<file path="src/rtl/ahb_console_tx_if.sv">
// ============================================================================
// Module      : ahb_console_tx_if
// Description : AHB-Lite slave bus bundle for the console transmitter.
// Revision    : 1.0 - initial release
// ============================================================================
`default_nettype none

interface ahb_console_tx_if;
  logic        HSEL_I;
  logic        HREADY_I;
  logic        HWRITE_I;
  logic [2:0]  HSIZE_I;
  logic [11:0] HADDR_I;
  logic [31:0] HRDATA_I;
  logic [31:0] HWDATA_O;
  logic        HREADY_O;
  logic        HRESP_O;

  modport slave (
    input  HSEL_I, HREADY_I, HWRITE_I, HSIZE_I, HADDR_I, HRDATA_I,
    output HWDATA_O, HREADY_O, HRESP_O
  );

  modport master (
    output HSEL_I, HREADY_I, HWRITE_I, HSIZE_I, HADDR_I, HRDATA_I,
    input  HWDATA_O, HREADY_O, HRESP_O
  );
endinterface

`default_nettype wire

</file>
<file path="src/rtl/ahb_console_tx.sv">
// ============================================================================
// Module      : ahb_console_tx
// Description : AHB-Lite console UART transmitter (8N1) with a TX FIFO.
// Revision    : 1.0 - initial release
// ============================================================================
`default_nettype none

module ahb_console_tx #(
  parameter int CLK_DIV    = 16,
  parameter int FIFO_DEPTH = 8
) (
  input  logic             HCLK_I,
  input  logic             HRESET_I,
  ahb_console_tx_if.slave  ahb,
  output logic             TXD_O
);

  localparam int              c_aw       = $clog2(FIFO_DEPTH);
  localparam logic [15:0]     c_div_last = 16'(CLK_DIV - 1);
  localparam logic [c_aw:0]   c_depth    = (c_aw + 1)'(FIFO_DEPTH);
  localparam logic [c_aw-1:0] c_ptr_one  = c_aw'(1);
  localparam logic [c_aw:0]   c_cnt_one  = (c_aw + 1)'(1);

  typedef enum logic [1:0] {
    S_IDLE  = 2'd0,
    S_START = 2'd1,
    S_DATA  = 2'd2,
    S_STOP  = 2'd3
  } state_t;

  logic [2:0]      r_adr;
  logic            r_wr;
  logic            r_rd;
  logic [7:0]      r_mem [FIFO_DEPTH];
  logic [c_aw-1:0] r_wptr;
  logic [c_aw-1:0] r_rptr;
  logic [c_aw:0]   r_count;
  logic            r_ovf;
  logic            r_enable;
  state_t          r_state;
  state_t          w_state_next;
  logic [15:0]     r_div;
  logic [15:0]     w_div_next;
  logic [2:0]      r_bit;
  logic [2:0]      w_bit_next;
  logic [7:0]      r_shift;
  logic [7:0]      w_shift_next;
  logic            r_txd;
  logic            w_pop;
  logic            w_full;
  logic            w_empty;
  logic            w_wr_data;
  logic            w_push;
  logic            w_ovf_set;
  logic            w_rd_status;
  logic            w_div_done;
  logic            w_idle;
  logic [6:0]      w_cnt7;
  logic [31:0]     w_status;
  logic [31:0]     w_rdata;
  logic            w_unused;

  assign w_unused = ^{ahb.HSIZE_I, ahb.HADDR_I[11:5], ahb.HADDR_I[1:0], ahb.HRDATA_I[31:8]};

  assign ahb.HREADY_O = 1'b1;
  assign ahb.HRESP_O  = 1'b0;

  always_ff @(posedge HCLK_I or posedge HRESET_I) begin
    if (HRESET_I) begin
      r_adr <= 3'd0;
      r_wr  <= 1'b0;
      r_rd  <= 1'b0;
    end else if (ahb.HSEL_I && ahb.HREADY_I) begin
      r_adr <= ahb.HADDR_I[4:2];
      r_wr  <= ahb.HWRITE_I;
      r_rd  <= !ahb.HWRITE_I;
    end else begin
      r_wr  <= 1'b0;
      r_rd  <= 1'b0;
    end
  end

  // Full is judged on the pre-pop count, so a write racing a pop still drops.
  assign w_full      = (r_count == c_depth);
  assign w_empty     = (r_count == '0);
  assign w_wr_data   = r_wr && (r_adr == 3'd0);
  assign w_push      = w_wr_data && !w_full;
  assign w_ovf_set   = w_wr_data && w_full;
  assign w_rd_status = r_rd && (r_adr == 3'd1);

  always_ff @(posedge HCLK_I) begin
    if (w_push) r_mem[r_wptr] <= ahb.HRDATA_I[7:0];
  end

  always_ff @(posedge HCLK_I or posedge HRESET_I) begin
    if (HRESET_I) begin
      r_wptr   <= '0;
      r_rptr   <= '0;
      r_count  <= '0;
      r_ovf    <= 1'b0;
      r_enable <= 1'b0;
    end else begin
      if (w_push) r_wptr <= r_wptr + c_ptr_one;
      if (w_pop)  r_rptr <= r_rptr + c_ptr_one;
      case ({w_push, w_pop})
        2'b10:   r_count <= r_count + c_cnt_one;
        2'b01:   r_count <= r_count - c_cnt_one;
        default: r_count <= r_count;
      endcase
      if (w_ovf_set)        r_ovf <= 1'b1;
      else if (w_rd_status) r_ovf <= 1'b0;
      if (r_wr && (r_adr == 3'd2)) r_enable <= ahb.HRDATA_I[0];
    end
  end

  assign w_idle   = w_empty && (r_state == S_IDLE);
  assign w_cnt7   = 7'(r_count);
  assign w_status = {17'd0, w_cnt7, 5'd0, r_ovf, w_full, w_idle};

  always_comb begin
    w_rdata = 32'd0;
    if (r_rd) begin
      case (r_adr)
        3'd1:    w_rdata = w_status;
        3'd2:    w_rdata = {31'd0, r_enable};
        default: w_rdata = 32'd0;
      endcase
    end
  end

  assign ahb.HWDATA_O = w_rdata;

  assign w_div_done = (r_div == c_div_last);

  always_comb begin
    w_state_next = r_state;
    w_div_next   = r_div;
    w_bit_next   = r_bit;
    w_shift_next = r_shift;
    w_pop        = 1'b0;
    case (r_state)
      S_IDLE: begin
        if (r_enable && !w_empty) begin
          w_state_next = S_START;
          w_pop        = 1'b1;
          w_shift_next = r_mem[r_rptr];
          w_div_next   = 16'd0;
        end
      end
      S_START: begin
        if (w_div_done) begin
          w_div_next   = 16'd0;
          w_bit_next   = 3'd0;
          w_state_next = S_DATA;
        end else begin
          w_div_next   = r_div + 16'd1;
        end
      end
      S_DATA: begin
        if (w_div_done) begin
          w_div_next   = 16'd0;
          w_shift_next = {1'b0, r_shift[7:1]};
          if (r_bit == 3'd7) begin
            w_bit_next   = 3'd0;
            w_state_next = S_STOP;
          end else begin
            w_bit_next   = r_bit + 3'd1;
          end
        end else begin
          w_div_next   = r_div + 16'd1;
        end
      end
      S_STOP: begin
        // Chaining straight into START keeps back-to-back frames gap-free.
        if (w_div_done) begin
          w_div_next = 16'd0;
          if (r_enable && !w_empty) begin
            w_state_next = S_START;
            w_pop        = 1'b1;
            w_shift_next = r_mem[r_rptr];
          end else begin
            w_state_next = S_IDLE;
          end
        end else begin
          w_div_next = r_div + 16'd1;
        end
      end
      default: w_state_next = S_IDLE;
    endcase
  end

  always_ff @(posedge HCLK_I or posedge HRESET_I) begin
    if (HRESET_I) begin
      r_state <= S_IDLE;
      r_div   <= 16'd0;
      r_bit   <= 3'd0;
      r_shift <= 8'd0;
      r_txd   <= 1'b1;
    end else begin
      r_state <= w_state_next;
      r_div   <= w_div_next;
      r_bit   <= w_bit_next;
      r_shift <= w_shift_next;
      r_txd   <= (r_state == S_START) ? 1'b0 :
                 (r_state == S_DATA)  ? r_shift[0] : 1'b1;
    end
  end

  assign TXD_O = r_txd;

endmodule

`default_nettype wire

</file>
<file path="src/flat_wrapper.sv">
// flat-port wrapper written by rule: the top's interface ports become plain ports
module ahb_console_tx_flat 
#(
  parameter int CLK_DIV    = 16,
  parameter int FIFO_DEPTH = 8
)
  (HCLK_I, HRESET_I, TXD_O, ahb_HSEL_I, ahb_HREADY_I, ahb_HWRITE_I, ahb_HSIZE_I, ahb_HADDR_I, ahb_HRDATA_I, ahb_HWDATA_O, ahb_HREADY_O, ahb_HRESP_O);
  ahb_console_tx_if ahb_i ();
  input  logic HCLK_I;
  input  logic HRESET_I;
  output logic TXD_O;
  input wire logic [$bits(ahb_i.HSEL_I)-1:0] ahb_HSEL_I;
  input wire logic [$bits(ahb_i.HREADY_I)-1:0] ahb_HREADY_I;
  input wire logic [$bits(ahb_i.HWRITE_I)-1:0] ahb_HWRITE_I;
  input wire logic [$bits(ahb_i.HSIZE_I)-1:0] ahb_HSIZE_I;
  input wire logic [$bits(ahb_i.HADDR_I)-1:0] ahb_HADDR_I;
  input wire logic [$bits(ahb_i.HRDATA_I)-1:0] ahb_HRDATA_I;
  output wire logic [$bits(ahb_i.HWDATA_O)-1:0] ahb_HWDATA_O;
  output wire logic [$bits(ahb_i.HREADY_O)-1:0] ahb_HREADY_O;
  output wire logic [$bits(ahb_i.HRESP_O)-1:0] ahb_HRESP_O;
  assign ahb_i.HSEL_I = ahb_HSEL_I;
  assign ahb_i.HREADY_I = ahb_HREADY_I;
  assign ahb_i.HWRITE_I = ahb_HWRITE_I;
  assign ahb_i.HSIZE_I = ahb_HSIZE_I;
  assign ahb_i.HADDR_I = ahb_HADDR_I;
  assign ahb_i.HRDATA_I = ahb_HRDATA_I;
  assign ahb_HWDATA_O = ahb_i.HWDATA_O;
  assign ahb_HREADY_O = ahb_i.HREADY_O;
  assign ahb_HRESP_O = ahb_i.HRESP_O;
  ahb_console_tx #(.CLK_DIV(CLK_DIV), .FIFO_DEPTH(FIFO_DEPTH)) u_core (.HCLK_I(HCLK_I), .HRESET_I(HRESET_I), .ahb(ahb_i), .TXD_O(TXD_O));
endmodule
</file>
<file path="config.mk">
export PLATFORM = asap7
export DESIGN_NAME = ahb_console_tx_flat
export DESIGN_NICKNAME = d
export VERILOG_FILES = /design/src/rtl/ahb_console_tx_if.sv /design/src/rtl/ahb_console_tx.sv /design/src/flat_wrapper.sv
export SDC_FILE = /design/constraint.sdc
export NUM_CORES = 1
export LEC_CHECK = 0
export ABC_AREA = 1
export BUFFER_PORTS_ARGS = -buffer_cell BUFx2_ASAP7_75t_R
export CORE_MARGIN = 1
export CORE_UTILIZATION = 50
export CORNER = BC
export CTS_CLUSTER_SIZE = 30
export DETAILED_ROUTE_END_ITERATION = 7
export HOLD_SLACK_MARGIN = 2.0
export PLACE_DENSITY = 0.72
export SYNTH_ARGS = -nofsm -noshare
export SYNTH_HDL_FRONTEND = slang
export SYNTH_SLANG_ARGS = --single-unit
</file>
<file path="constraint.sdc">
# times in ps, capacitances in fF
create_clock -name HCLK_I -period 250 [get_ports HCLK_I]
set_clock_uncertainty 20 [all_clocks]
set_input_delay 12.5 -clock HCLK_I [delete_from_list [all_inputs] [get_ports HCLK_I]]
set_output_delay 12.5 -clock HCLK_I [all_outputs]
set_load 0.5 [all_outputs]
</file>
==> metrics.md, run 1 <==
| Metric | Value |
|---|---|
| Run status | `complete, no violations` |
| R2r endpoint | `u_core.r_count[2]` |
| Peak Freq | `4070 MHz` |
| Cell Int Power | `1.67 mW` |
| DR pass1 iterations | `4` |
| Worst path max stage delay | `55 ps` |
| Core area | `170 µm²` |
| Static Leak | `58.1 nW` |
| Share of cells above drive strength 1 | `0.257` |
| Final #Nets | `880` |
| WS Path Type | `flip-flop to flip-flop` |
| R2R cell count | `12` |
| Seq/Total Area, Yosys | `0.421` |
| Flop-to-flop setup slack | `4 ps` |
| Worst Hold Depth | `6` |
| Clock Latency Late Sink | `53 ps` |
| Non-Filler Instances | `928` |
| Synth unique cells | `35` |
| Clock-pin slew on the worst setup and hold paths | `25 ps` |
| Root Buffer | `BUFx4` |
| Largest net degree at the start of global routing | `29` |
| Max Cap Viol | `0` |
| Grt ovf | `0` |
| Final instance area | `103 µm²` |
| Post-DP Area | `93.5 µm²` |
| Worst slew pin tran | `89.9 ps` |
| Psw | `1.14 mW` |
| Drt via density | `6.36` |
| Worst setup path end | `u_core.r_count[2]` |
| M3 WL | `878 µm` |
| Logic pwr share | `0.477` |
| GRT Overall Usage | `0.0872` |
| Drt total wl | `1590 µm` |
| Max-slew violations | `0` |
| Row count | `48` |
| CP bufs+invs | `4` |
| Synth Cell Area | `86.7 µm²` |
| R2r startpoint | `u_core.r_count[2]` |
| Initial core utilization | `0.510` |
| #FFs+latches synth | `111` |
| H-tree levels | `3` |
| Highest-count cells in the layout ignoring fill and taps | `NAND2x1, BUFx2, INVx1` |
| Crit share post-route | `0.984` |
| Crit path depth | `12` |
| Filler Cell Count | `848` |
| Clock power frac | `0.153` |
| Worst endpoint data arrival time | `268 ps` |
| Cts bufs inserted | `9` |
| Sw Share | `0.406` |
| Slew margin rel. | `0.719` |
| Detailed Route Iter0 Violations | `155` |
| Critical Path Source | `u_core.r_count[2]` |
| Synthesized instance count | `660` |
| Die Span Y | `15.2 µm` |
| # diodes | `0` |
| Async set-reset flop share out of synthesis | `0.423` |
| Final setup vio count | `0` |
| WL M2 | `571 µm` |
| GP Congestion | `0.555` |
| Via count | `5899` |
| Post-DP HPWL | `1120 µm` |
| Primary FF master, synth | `DFFHQNx1` |
| Number of global-route vias before repair | `5692` |
| Pwr/cell area | `27400 nW/µm²` |
| CP Launch Type | `flip-flop` |
| DR WL/cell | `1.72 µm` |
| CP Capture Type | `flip-flop` |
| # DRC | `0` |
| CP top delay family | `simple AND/OR/NAND/NOR gates` |
| CTS tree | `done` |
| Chip width | `15.2 µm` |
| Peak supply drop | `7020 µV` |
| Post-Place Cells | `831` |
| Post-layout min period | `246 ps` |
| Critical path fanouts, max | `4` |
| Antenna-violating nets left | `0` |
| Req. time, crit path | `272 ps` |
| Slowest-stage cell, CP | `DFFASRHQNx1` |
| First-pass GRT wire length | `2590 µm` |
| Total negative slack | `0 ps` |
| Die area | `230 µm²` |
| Final Hold Vio Count | `0` |
| Avg Inst Size Synth | `0.131 µm²` |
| Unrepaired setup endpoints after global routing | `true` |
| Maximum clock insertion buffer count | `2` |
| Yosys warnings | `1` |
| Ports | `87` |
| # clock sinks | `111` |
| Sequential fraction of design power | `0.371` |
| Top Metal Used | `M5` |
| HP Class | `input pin to flip-flop` |
| I/O Buffers | `23` |
| Area growth from synthesis to layout | `18.5%` |
| Worst-path cell chain | `BUFx6f -> INVx5 -> NOR2x2 -> NAND2x2 -> NAND2x2 -> INVx2 -> NOR2x2 -> FAx1 -> INVx1 -> AOI21x1 -> OAI21x1 -> NAND2x1` |
| M4 routed WL | `99 µm` |
==> metal layers <==
metal,GRT usage,up-vias
M1,-,2359
M2,0.178,3245
M3,0.199,245
M4,0.0171,50
M5,0.0266,0
M6,0,0
M7,0,-
==> cell usage after synthesis, types with 3 or more instances <==
library cell / count / area share
BUFx3: 11 / 0.011
AO21x1: 60 / 0.061
DFFASRHQNx1: 47 / 0.21
DFFHQNx1: 64 / 0.22
AO32x1: 5 / 0.0067
NAND2x1: 95 / 0.096
AO221x1: 10 / 0.017
AND3x1: 17 / 0.017
AOI22x1: 3 / 0.0050
BUFx2: 46 / 0.039
INVx1: 74 / 0.037
AO21x2: 4 / 0.0047
NOR2x2: 7 / 0.012
AOI21x1: 24 / 0.032
NOR2x1: 65 / 0.066
AND2x2: 10 / 0.010
OAI21x1: 69 / 0.093
OA21x2: 11 / 0.013
NAND2x2: 5 / 0.0084
BUFx6f: 4 / 0.0067
XOR2x2: 7 / 0.013
NAND3x1: 6 / 0.011
==> how the worst min path moves through the flow <==
stage	startpoint	slack, ps	to
2_1_floorplan	ahb_HSEL_I	-9	u_core.r_wr
3_3_place_gp	ahb_HSEL_I	5	u_core.r_wr
5_1_grt	ahb_HREADY_I	8	u_core.r_adr[1]
3_5_place_dp	ahb_HSEL_I	6	u_core.r_wr
6_report	ahb_HREADY_I	10	u_core.r_adr[0]
4_1_cts	ahb_HREADY_I	6	u_core.r_adr[2]
==> metrics by stage <==
stage / power (mW) / hold WS, ps / setup WS, ps / util
2_1_floorplan: 2.11 / -8.71 / -21.6 / -
5_1_grt: 2.91 / 7.68 / -3.93 / 0.604
6_report: 2.81 / 9.84 / 4.02 / 0.604
4_1_cts: 2.78 / 6.16 / 0.617 / 0.599
3_3_place_gp: 2.31 / 5.45 / 3.59 / 0.550
3_5_place_dp: 2.33 / 6.01 / -0.0461 / 0.550
==> cell type report <==
cell class                 count  area (µm²)  share of cell area
inverter                      77        3.48              0.0339
clock buffer                  11        1.47              0.0143
timing repair buffer         145        11.9               0.116
sequential                   111        36.5               0.355
multi-input combinational    409        41.9               0.408
tie                           74        3.24              0.0315
tap                           96        2.80              0.0273
clock inverter                 5        1.43              0.0139
==> worst min-delay path, cell delays in order <==
cell and delay, ps:
BUFx2 11, BUFx2 12, BUFx2 14, AND2x2 19, AO21x1 15, BUFx2 12
==> repair_timing <==
action / 4_1_cts / 5_1_grt
setup endpoints to repair: 1 / 7
hold buffers: 71 / 0
pin swaps: 0 / 5
setup buffers: 2 / 8
resized for setup: 1 / 2
endpoints found under the hold margin: 89 / 0
==> power groups by stage <==
stage	sequential (mW)	combinational [mW]	clock, mW
after floorplan	1.07	1.05	0
after global placement	1.07	1.25	0
after detailed placement	1.07	1.26	0
after CTS	1.04	1.30	0.433
after global routing	1.05	1.40	0.453
final	1.04	1.34	0.429
==> cell families (layout without fill, tap and decap cells) <==
logic type | count (synthesis) | after routing | share of synthesized area
flops | 111 | 111 | 0.421
xor+xnor | 7 | 7 | 0.0130
compound gates | 191 | 191 | 0.241
other cells | 2 | 74 | 0.00101
fa+ha+maj | 1 | 1 | 0.00235
simple gates | 210 | 210 | 0.226
buf+inv | 138 | 238 | 0.0966
==> state kept, by name, indices dropped and copies added (netlist names) <==
signal / cells
u_core.TXD_O: 1
u_core.r_adr: 3
u_core.r_bit: 3
u_core.r_count: 4
u_core.r_div: 16
u_core.r_enable: 1
u_core.r_mem: 64
u_core.r_ovf: 1
u_core.r_rd: 1
u_core.r_rptr: 3
u_core.r_shift: 8
u_core.r_state: 2
u_core.r_wptr: 3
u_core.r_wr: 1
Note: power is estimated with default switching activity, not from simulation.
==> run 2, diff against run 1 <==
==> constraint.sdc (replaced) <==
# times in ps, capacitances in fF
create_clock -name HCLK_I -period 250 [get_ports HCLK_I]
set_clock_uncertainty 20 [all_clocks]
set_input_delay 0 -clock HCLK_I [delete_from_list [all_inputs] [get_ports HCLK_I]]
set_output_delay 0 -clock HCLK_I [all_outputs]
set_load 0.5 [all_outputs]
==> run 2 against run 1 <==
Combinational power barely moved. Global-route usage rose by 0.40 points. Core utilization rose by 0.33 points. Largest power group unchanged.
==> metrics.md, run 2 (synthesized netlist as in run 1, its figures left out) <==
| Metric | Value |
|---|---|
| Run status | `complete, no violations (unchanged)` |
| Drt via density | `6.29 (was 6.36)` |
| # clock sinks | `111 (unchanged)` |
| Post-layout min period | `247 ps (was 246 ps)` |
| Commonest non-fill, non-tap cell in the layout | `BUFx2` |
| Critical path fanouts, max | `6 (was 4)` |
| Detailed Route Iter0 Violations | `97 (was 155)` |
| Static Leak | `58.4 nW (was 58.1 nW)` |
| Slew margin rel. | `0.709 (was 0.719)` |
| Peak Freq | `4040 MHz (was 4070 MHz)` |
| Grt ovf | `0 (unchanged)` |
| Cts bufs inserted | `9 (unchanged)` |
| Ports | `87 (unchanged)` |
| Peak supply drop | `6410 µV (was 7020 µV)` |
| Initial core utilization | `0.510 (unchanged)` |
| Max-slew violations | `0 (unchanged)` |
| Maximum clock insertion buffer count | `2 (unchanged)` |
| Flop-to-flop setup slack | `3 ps (was 4 ps)` |
| R2r endpoint | `u_core.r_div[11] (was u_core.r_count[2])` |
| Flip-flop count of the largest register after layout | `64 (unchanged)` |
| Filler Cell Count | `852 (was 848)` |
| Drt total wl | `1650 µm (was 1590 µm)` |
| CP Capture Type | `flip-flop (unchanged)` |
| Tot Pwr | `2.77 mW (was 2.81 mW)` |
| I/O Buffers | `23 (unchanged)` |
| Die area | `230 µm² (unchanged)` |
| Largest net degree at the start of global routing | `47 (was 29)` |
| Worst slew pin tran | `93.3 ps (was 89.9 ps)` |
| GP Congestion | `0.552 (was 0.555)` |
| Core area | `170 µm² (unchanged)` |
| DR pass1 iterations | `4 (unchanged)` |
| HP Class | `input pin to async pin (was input pin to flip-flop)` |
| Final setup vio count | `0 (unchanged)` |
| R2R cell count | `10 (was 12)` |
| Highest-count cells in the layout ignoring fill and taps | `BUFx2, NAND2x1, INVx1 (was NAND2x1, BUFx2, INVx1)` |
| Via count | `5942 (was 5899)` |
| Root Buffer | `BUFx4 (unchanged)` |
| Largest reg by FF count | `u_core.r_mem (unchanged)` |
| Unrepaired setup endpoints after global routing | `true (unchanged)` |
| # diodes | `0 (unchanged)` |
| Share of cells above drive strength 1 | `0.271 (was 0.257)` |
| Post-Place Cells | `831 (unchanged)` |
| Non-Filler Instances | `944 (was 928)` |
| Max Cap Viol | `0 (unchanged)` |
| Die Span Y | `15.2 µm (unchanged)` |
| Post-DP HPWL | `1100 µm (was 1120 µm)` |
| Chip width | `15.2 µm (unchanged)` |
| Worst endpoint data arrival time | `266 ps (was 268 ps)` |
| Clock-pin slew on the worst setup and hold paths | `25 ps (about the same)` |
| GRT Overall Usage | `0.0912 (was 0.0872)` |
| Number of global-route vias before repair | `5798 (was 5692)` |
| Final #Nets | `896 (was 880)` |
| # DRC | `0 (unchanged)` |
| Biggest regs | `u_core.r_mem (64), u_core.r_div (16), u_core.r_shift (8) (unchanged)` |
| R2r startpoint | `u_core.r_state[1] (was u_core.r_count[2])` |
| CP Launch Type | `flip-flop (unchanged)` |
| CTS tree | `done (unchanged)` |
| Crit share post-route | `0.990 (was 0.984)` |
| DR WL/cell | `1.74 µm (was 1.72 µm)` |
| Clock Latency Late Sink | `52 ps (was 53 ps)` |
| Row count | `48 (unchanged)` |
| Pwr/cell area | `26900 nW/µm² (was 27400 nW/µm²)` |
| Req. time, crit path | `268 ps (was 272 ps)` |
| Final Hold Vio Count | `0 (unchanged)` |
| Antenna-violating nets left | `0 (unchanged)` |
| First-pass GRT wire length | `2710 µm (was 2590 µm)` |
| WS Path Type | `flip-flop to flip-flop (unchanged)` |
| Area growth from synthesis to layout | `19.1% (was 18.5%)` |
| H-tree levels | `3 (unchanged)` |
run 2: worst max-delay path, cell delays in order (launching register included):
cell and delay, ps:
DFFASRHQNx1 54, BUFx3 19, AND2x2 23, NOR2x2 13, INVx1 9, NOR2x1 13, NAND2x1 18, NOR2x1 18
INVx1 12, OR2x2 17, OA21x2 16
run 2: final cells by class:
class	count	area (µm²)	area share
Clock inverter	6	1.24	0.0120
Multi-Input combinational cell	409	41.9	0.406
Sequential cell	111	36.5	0.353
Timing Repair Buffer	161	13.0	0.126
Clock buffer	10	1.15	0.0112
Tap cell	96	2.80	0.0271
Inverter	77	3.48	0.0338
Tie cell	74	3.24	0.0314
run 2: metal layers:
metal  wire length, µm  up-vias  GRT usage
M1                   -     2391          -
M2                 570     3225      0.185
M3                 906      270      0.209
M4                 113       56     0.0171
M5                  54        0     0.0298
M6                   0        0          0
M7                   0        -          0
run 2: power breakdown:
group	switching, mW	total (mW)	internal, mW
Combinational	0.734	1.33	0.599
Clock	0.255	0.394	0.139
Sequential	0.152	1.04	0.893
Total	1.14	2.77	1.63
run 2: metrics by stage:
step | util | instance area [µm²] | hold WS [ps] | worst slack [ps] | TNS, ps
4_1_cts | 0.603 | 102 | 2.97 | 0.0849 | 0
3_5_place_dp | 0.550 | 93.6 | -16.0 | -1.13 | -1.13
2_1_floorplan | - | 89.9 | -21.2 | -21.6 | -22.7
3_3_place_gp | 0.550 | 93.6 | -16.7 | 4.67 | 0
5_1_grt | 0.607 | 103 | 3.80 | -3.46 | -4.41
6_report | 0.607 | 103 | 4.59 | 2.62 | 0
run 2: worst max-delay path by stage:
stage / from / endpoint / slack, ps / depth (start not counted)
floorplan: u_core.r_div[0] / u_core.r_count[2] / -22 / 11
global placement: u_core.r_count[2] / u_core.r_count[2] / 5 / 12
detailed placement: u_core.r_count[2] / u_core.r_count[2] / -1 / 12
CTS: u_core.r_state[1] / u_core.r_count[2] / 0.08 / 12
global route: u_core.r_state[1] / u_core.r_div[11] / -3 / 10
finish: u_core.r_state[1] / u_core.r_div[11] / 3 / 10
run 2: timing repair:
item | 4_1_cts | 5_1_grt
gates cloned | 0 | 0
gates resized for setup | 1 | 1
pin swaps | 2 | 8
endpoints found under the hold margin | 117 | 0
setup buffers | 0 | 8
endpoints found under the setup margin | 1 | 5
hold buffers | 89 | 0
==> run 3, diff against run 2 <==
--- a/config.mk
+++ b/config.mk
@@ -8,12 +8,12 @@
 export ABC_AREA = 1
 export BUFFER_PORTS_ARGS = -buffer_cell BUFx2_ASAP7_75t_R
 export CORE_MARGIN = 1
-export CORE_UTILIZATION = 50
+export CORE_UTILIZATION = 30
 export CORNER = BC
-export CTS_CLUSTER_SIZE = 30
+export CTS_CLUSTER_SIZE = 10
 export DETAILED_ROUTE_END_ITERATION = 7
 export HOLD_SLACK_MARGIN = 2.0
-export PLACE_DENSITY = 0.72
+export PLACE_DENSITY = 0.47
 export SYNTH_ARGS = -nofsm -noshare
 export SYNTH_HDL_FRONTEND = slang
 export SYNTH_SLANG_ARGS = --single-unit
==> run 3 against run 2 <==
Total power up 3.1%. Register-to-register slack better by 5 ps. Highest routed layer unchanged. Combinational power up 4%. Global-route usage down 3.1 points. Largest cell class unchanged. Sequential power about the same. Clock-buffer cell count up 1. Core utilization down 23 points. Fmax up 2.2%. Cell count up 5.2%. First-iteration DRC count down 7.2%. Via count up 1.6%.
==> metrics.md, run 3 (synthesized netlist as in run 1, its figures left out) <==
| Metric | Value |
|---|---|
| Post-Place Cells | `869 (was 831)` |
| Area growth from synthesis to layout | `22.6% (was 19.1%)` |
| Static Leak | `60.9 nW (was 58.4 nW)` |
| Non-Filler Instances | `993 (was 944)` |
| First-pass GRT wire length | `2830 µm (was 2710 µm)` |
| Post-layout min period | `242 ps (was 247 ps)` |
| Slowest-stage cell, CP | `DFFASRHQNx1 (unchanged)` |
| Final core occ | `0.375 (was 0.607)` |
| Pwr/cell area | `26900 nW/µm² (about the same)` |
| GP Congestion | `0.551 (was 0.552)` |
| WL M2 | `684 µm (was 570 µm)` |
| Worst-path cell chain | `BUFx6f -> INVx5 -> NOR2x2 -> NAND2x2 -> BUFx3 -> AND3x2 -> AND3x1 -> BUFx3 -> NAND2x1 -> OAI21x1 (was BUFx3 -> AND2x2 -> NOR2x2 -> INVx1 -> NOR2x1 -> NAND2x1 -> NOR2x1 -> INVx1 -> OR2x2 -> OA21x2)` |
| Commonest non-fill, non-tap cell in the layout | `BUFx2 (unchanged)` |
| M4 routed WL | `67 µm (was 113 µm)` |
| Via count | `6040 (was 5942)` |
| Peak supply drop | `6450 µV (was 6410 µV)` |
| Maximum clock insertion buffer count | `2 (unchanged)` |
| Worst path max stage delay | `54 ps (about the same)` |
| Die Span Y | `19.0 µm (was 15.2 µm)` |
| GRT Overall Usage | `0.0607 (was 0.0912)` |
| Unrepaired setup endpoints after global routing | `true (unchanged)` |
| Max Cap Viol | `0 (unchanged)` |
| Final #Nets | `917 (was 896)` |
| Peak Freq | `4130 MHz (was 4040 MHz)` |
| DR pass1 iterations | `4 (unchanged)` |
| # DRC | `0 (unchanged)` |
| Antenna-violating nets left | `0 (unchanged)` |
| Worst slew pin tran | `163 ps (was 93.3 ps)` |
| Flip-flop count of the largest register after layout | `64 (unchanged)` |
| Drt via density | `6.08 (was 6.29)` |
| Clock-pin slew on the worst setup and hold paths | `27 ps (was 25 ps)` |
| I/O Buffers | `23 (unchanged)` |
| Slew margin rel. | `0.489 (was 0.709)` |
| Hold WS | `7.98 ps (was 4.59 ps)` |
| M3 WL | `952 µm (was 906 µm)` |
| Cts bufs inserted | `9 (unchanged)` |
| Critical path fanouts, max | `6 (unchanged)` |
| Detailed Route Iter0 Violations | `90 (was 97)` |
| Crit share post-route | `0.968 (was 0.990)` |
| CTS tree | `done (unchanged)` |
| Biggest regs | `u_core.r_mem (64), u_core.r_div (16), u_core.r_shift (8) (unchanged)` |
| Run status | `complete, no violations (unchanged)` |
| CP Launch Type | `flip-flop (unchanged)` |
| Grt ovf | `0 (unchanged)` |
| Ports | `87 (unchanged)` |
| HP Class | `input pin to flip-flop (was input pin to async pin)` |
| Chip width | `19.0 µm (was 15.2 µm)` |
| Initial core utilization | `0.305 (was 0.510)` |
| CP Capture Type | `flip-flop (unchanged)` |
| DR WL/cell | `1.77 µm (was 1.74 µm)` |
| # diodes | `0 (unchanged)` |
| Highest-count cells in the layout ignoring fill and taps | `BUFx2, NAND2x1, INVx1 (unchanged)` |
| R2r startpoint | `u_core.r_count[2] (was u_core.r_state[1])` |
| Critical Path Source | `u_core.r_count[2] (was u_core.r_state[1])` |
| Final Hold Vio Count | `0 (unchanged)` |
| WS Path Type | `flip-flop to flip-flop (unchanged)` |
| Fin worst setup slack | `8.03 ps (was 2.62 ps)` |
| Number of global-route vias before repair | `5883 (was 5798)` |
| Max-slew violations | `0 (unchanged)` |
| # clock sinks | `111 (unchanged)` |
| Top cell by count, worst path | `BUFx3` |
| Final setup vio count | `0 (unchanged)` |
| Total negative slack | `0 ps (unchanged)` |
| Largest net degree at the start of global routing | `47 (unchanged)` |
| Worst endpoint data arrival time | `263 ps (was 266 ps)` |
| Pre-CTS WS | `1.02 ps (was -1.13 ps)` |
| Largest reg by FF count | `u_core.r_mem (unchanged)` |
| Row count | `62 (was 48)` |
| Share of cells above drive strength 1 | `0.291 (was 0.271)` |
| Clock Latency Late Sink | `53 ps (was 52 ps)` |
| H-tree levels | `3 (unchanged)` |
| Drt total wl | `1760 µm (was 1650 µm)` |
| Req. time, crit path | `271 ps (was 268 ps)` |
| Die area | `361 µm² (was 230 µm²)` |
| Post-DP HPWL | `1220 µm (was 1100 µm)` |
| Root Buffer | `BUFx4 (unchanged)` |
| Core area | `284 µm² (was 170 µm²)` |
| Hold Path Origin | `ahb_HWRITE_I` |
| Filler Cell Count | `1390 (was 852)` |
run 3: cell types whose count changed in the layout (fill, tap and decap cells not counted), sizes merged:
cell	delta
BUF	+22
INV	-1
run 3: timing repair:
item                                    4_1_cts  5_1_grt
resized for setup                             1        3
setup buffers                                 0       20
gates cloned                                  0        0
hold buffers                                 88        0
endpoints found under the hold margin       117        0
endpoints found under the setup margin        1       27
pin swaps                                     0       11
run 3: final timing paths:
path,slack [ps],depth (start not counted),to
max,8,10,u_core.r_mem[4][1]
min,8,9,u_core.r_rd
max reg2reg,8,10,u_core.r_mem[4][1]
min reg2reg,16,1,u_core.r_mem[4][6]
max in group asynchronous,105,11,u_core.r_ovf
min in group asynchronous,15,10,u_core.TXD_O
run 3: worst max-delay path, delay by kind of cell, from the launching register on:
kind	cells	cell delay [ps]
simple gates	5	82
compound gates	1	6
flops	1	54
buf+inv	4	64
run 3: through the flow:
stage               power, mW  cell area [µm²]
finish                   2.86              106
global route             2.97              106
CTS                      2.83              104
detailed placement       2.37             95.3
global placement         2.36             95.3
floorplan                2.11             89.9
run 3: final cells by class:
class	instances	area, µm²	share of cell area
sequential	111	36.5	0.343
tap	124	3.62	0.0340
clock inverter	5	1.20	0.0112
timing repair buffer	182	14.9	0.140
inverter	77	3.48	0.0328
tie	74	3.24	0.0304
clock buffer	11	1.47	0.0139
multi-input combinational	409	41.9	0.394
run 3: layer usage:
metal,up-vias,GRT usage,share of wire
M5,0,0.0175,0.032
M1,2433,-,-
M6,0,0,0
M4,48,0.0137,0.038
M2,3395,0.126,0.39
M7,-,0,0
M3,164,0.136,0.54
run 3: where the power goes:
part           switching [mW]  internal, mW
registers               0.146         0.893
logic                   0.751         0.629
clock network           0.264         0.174
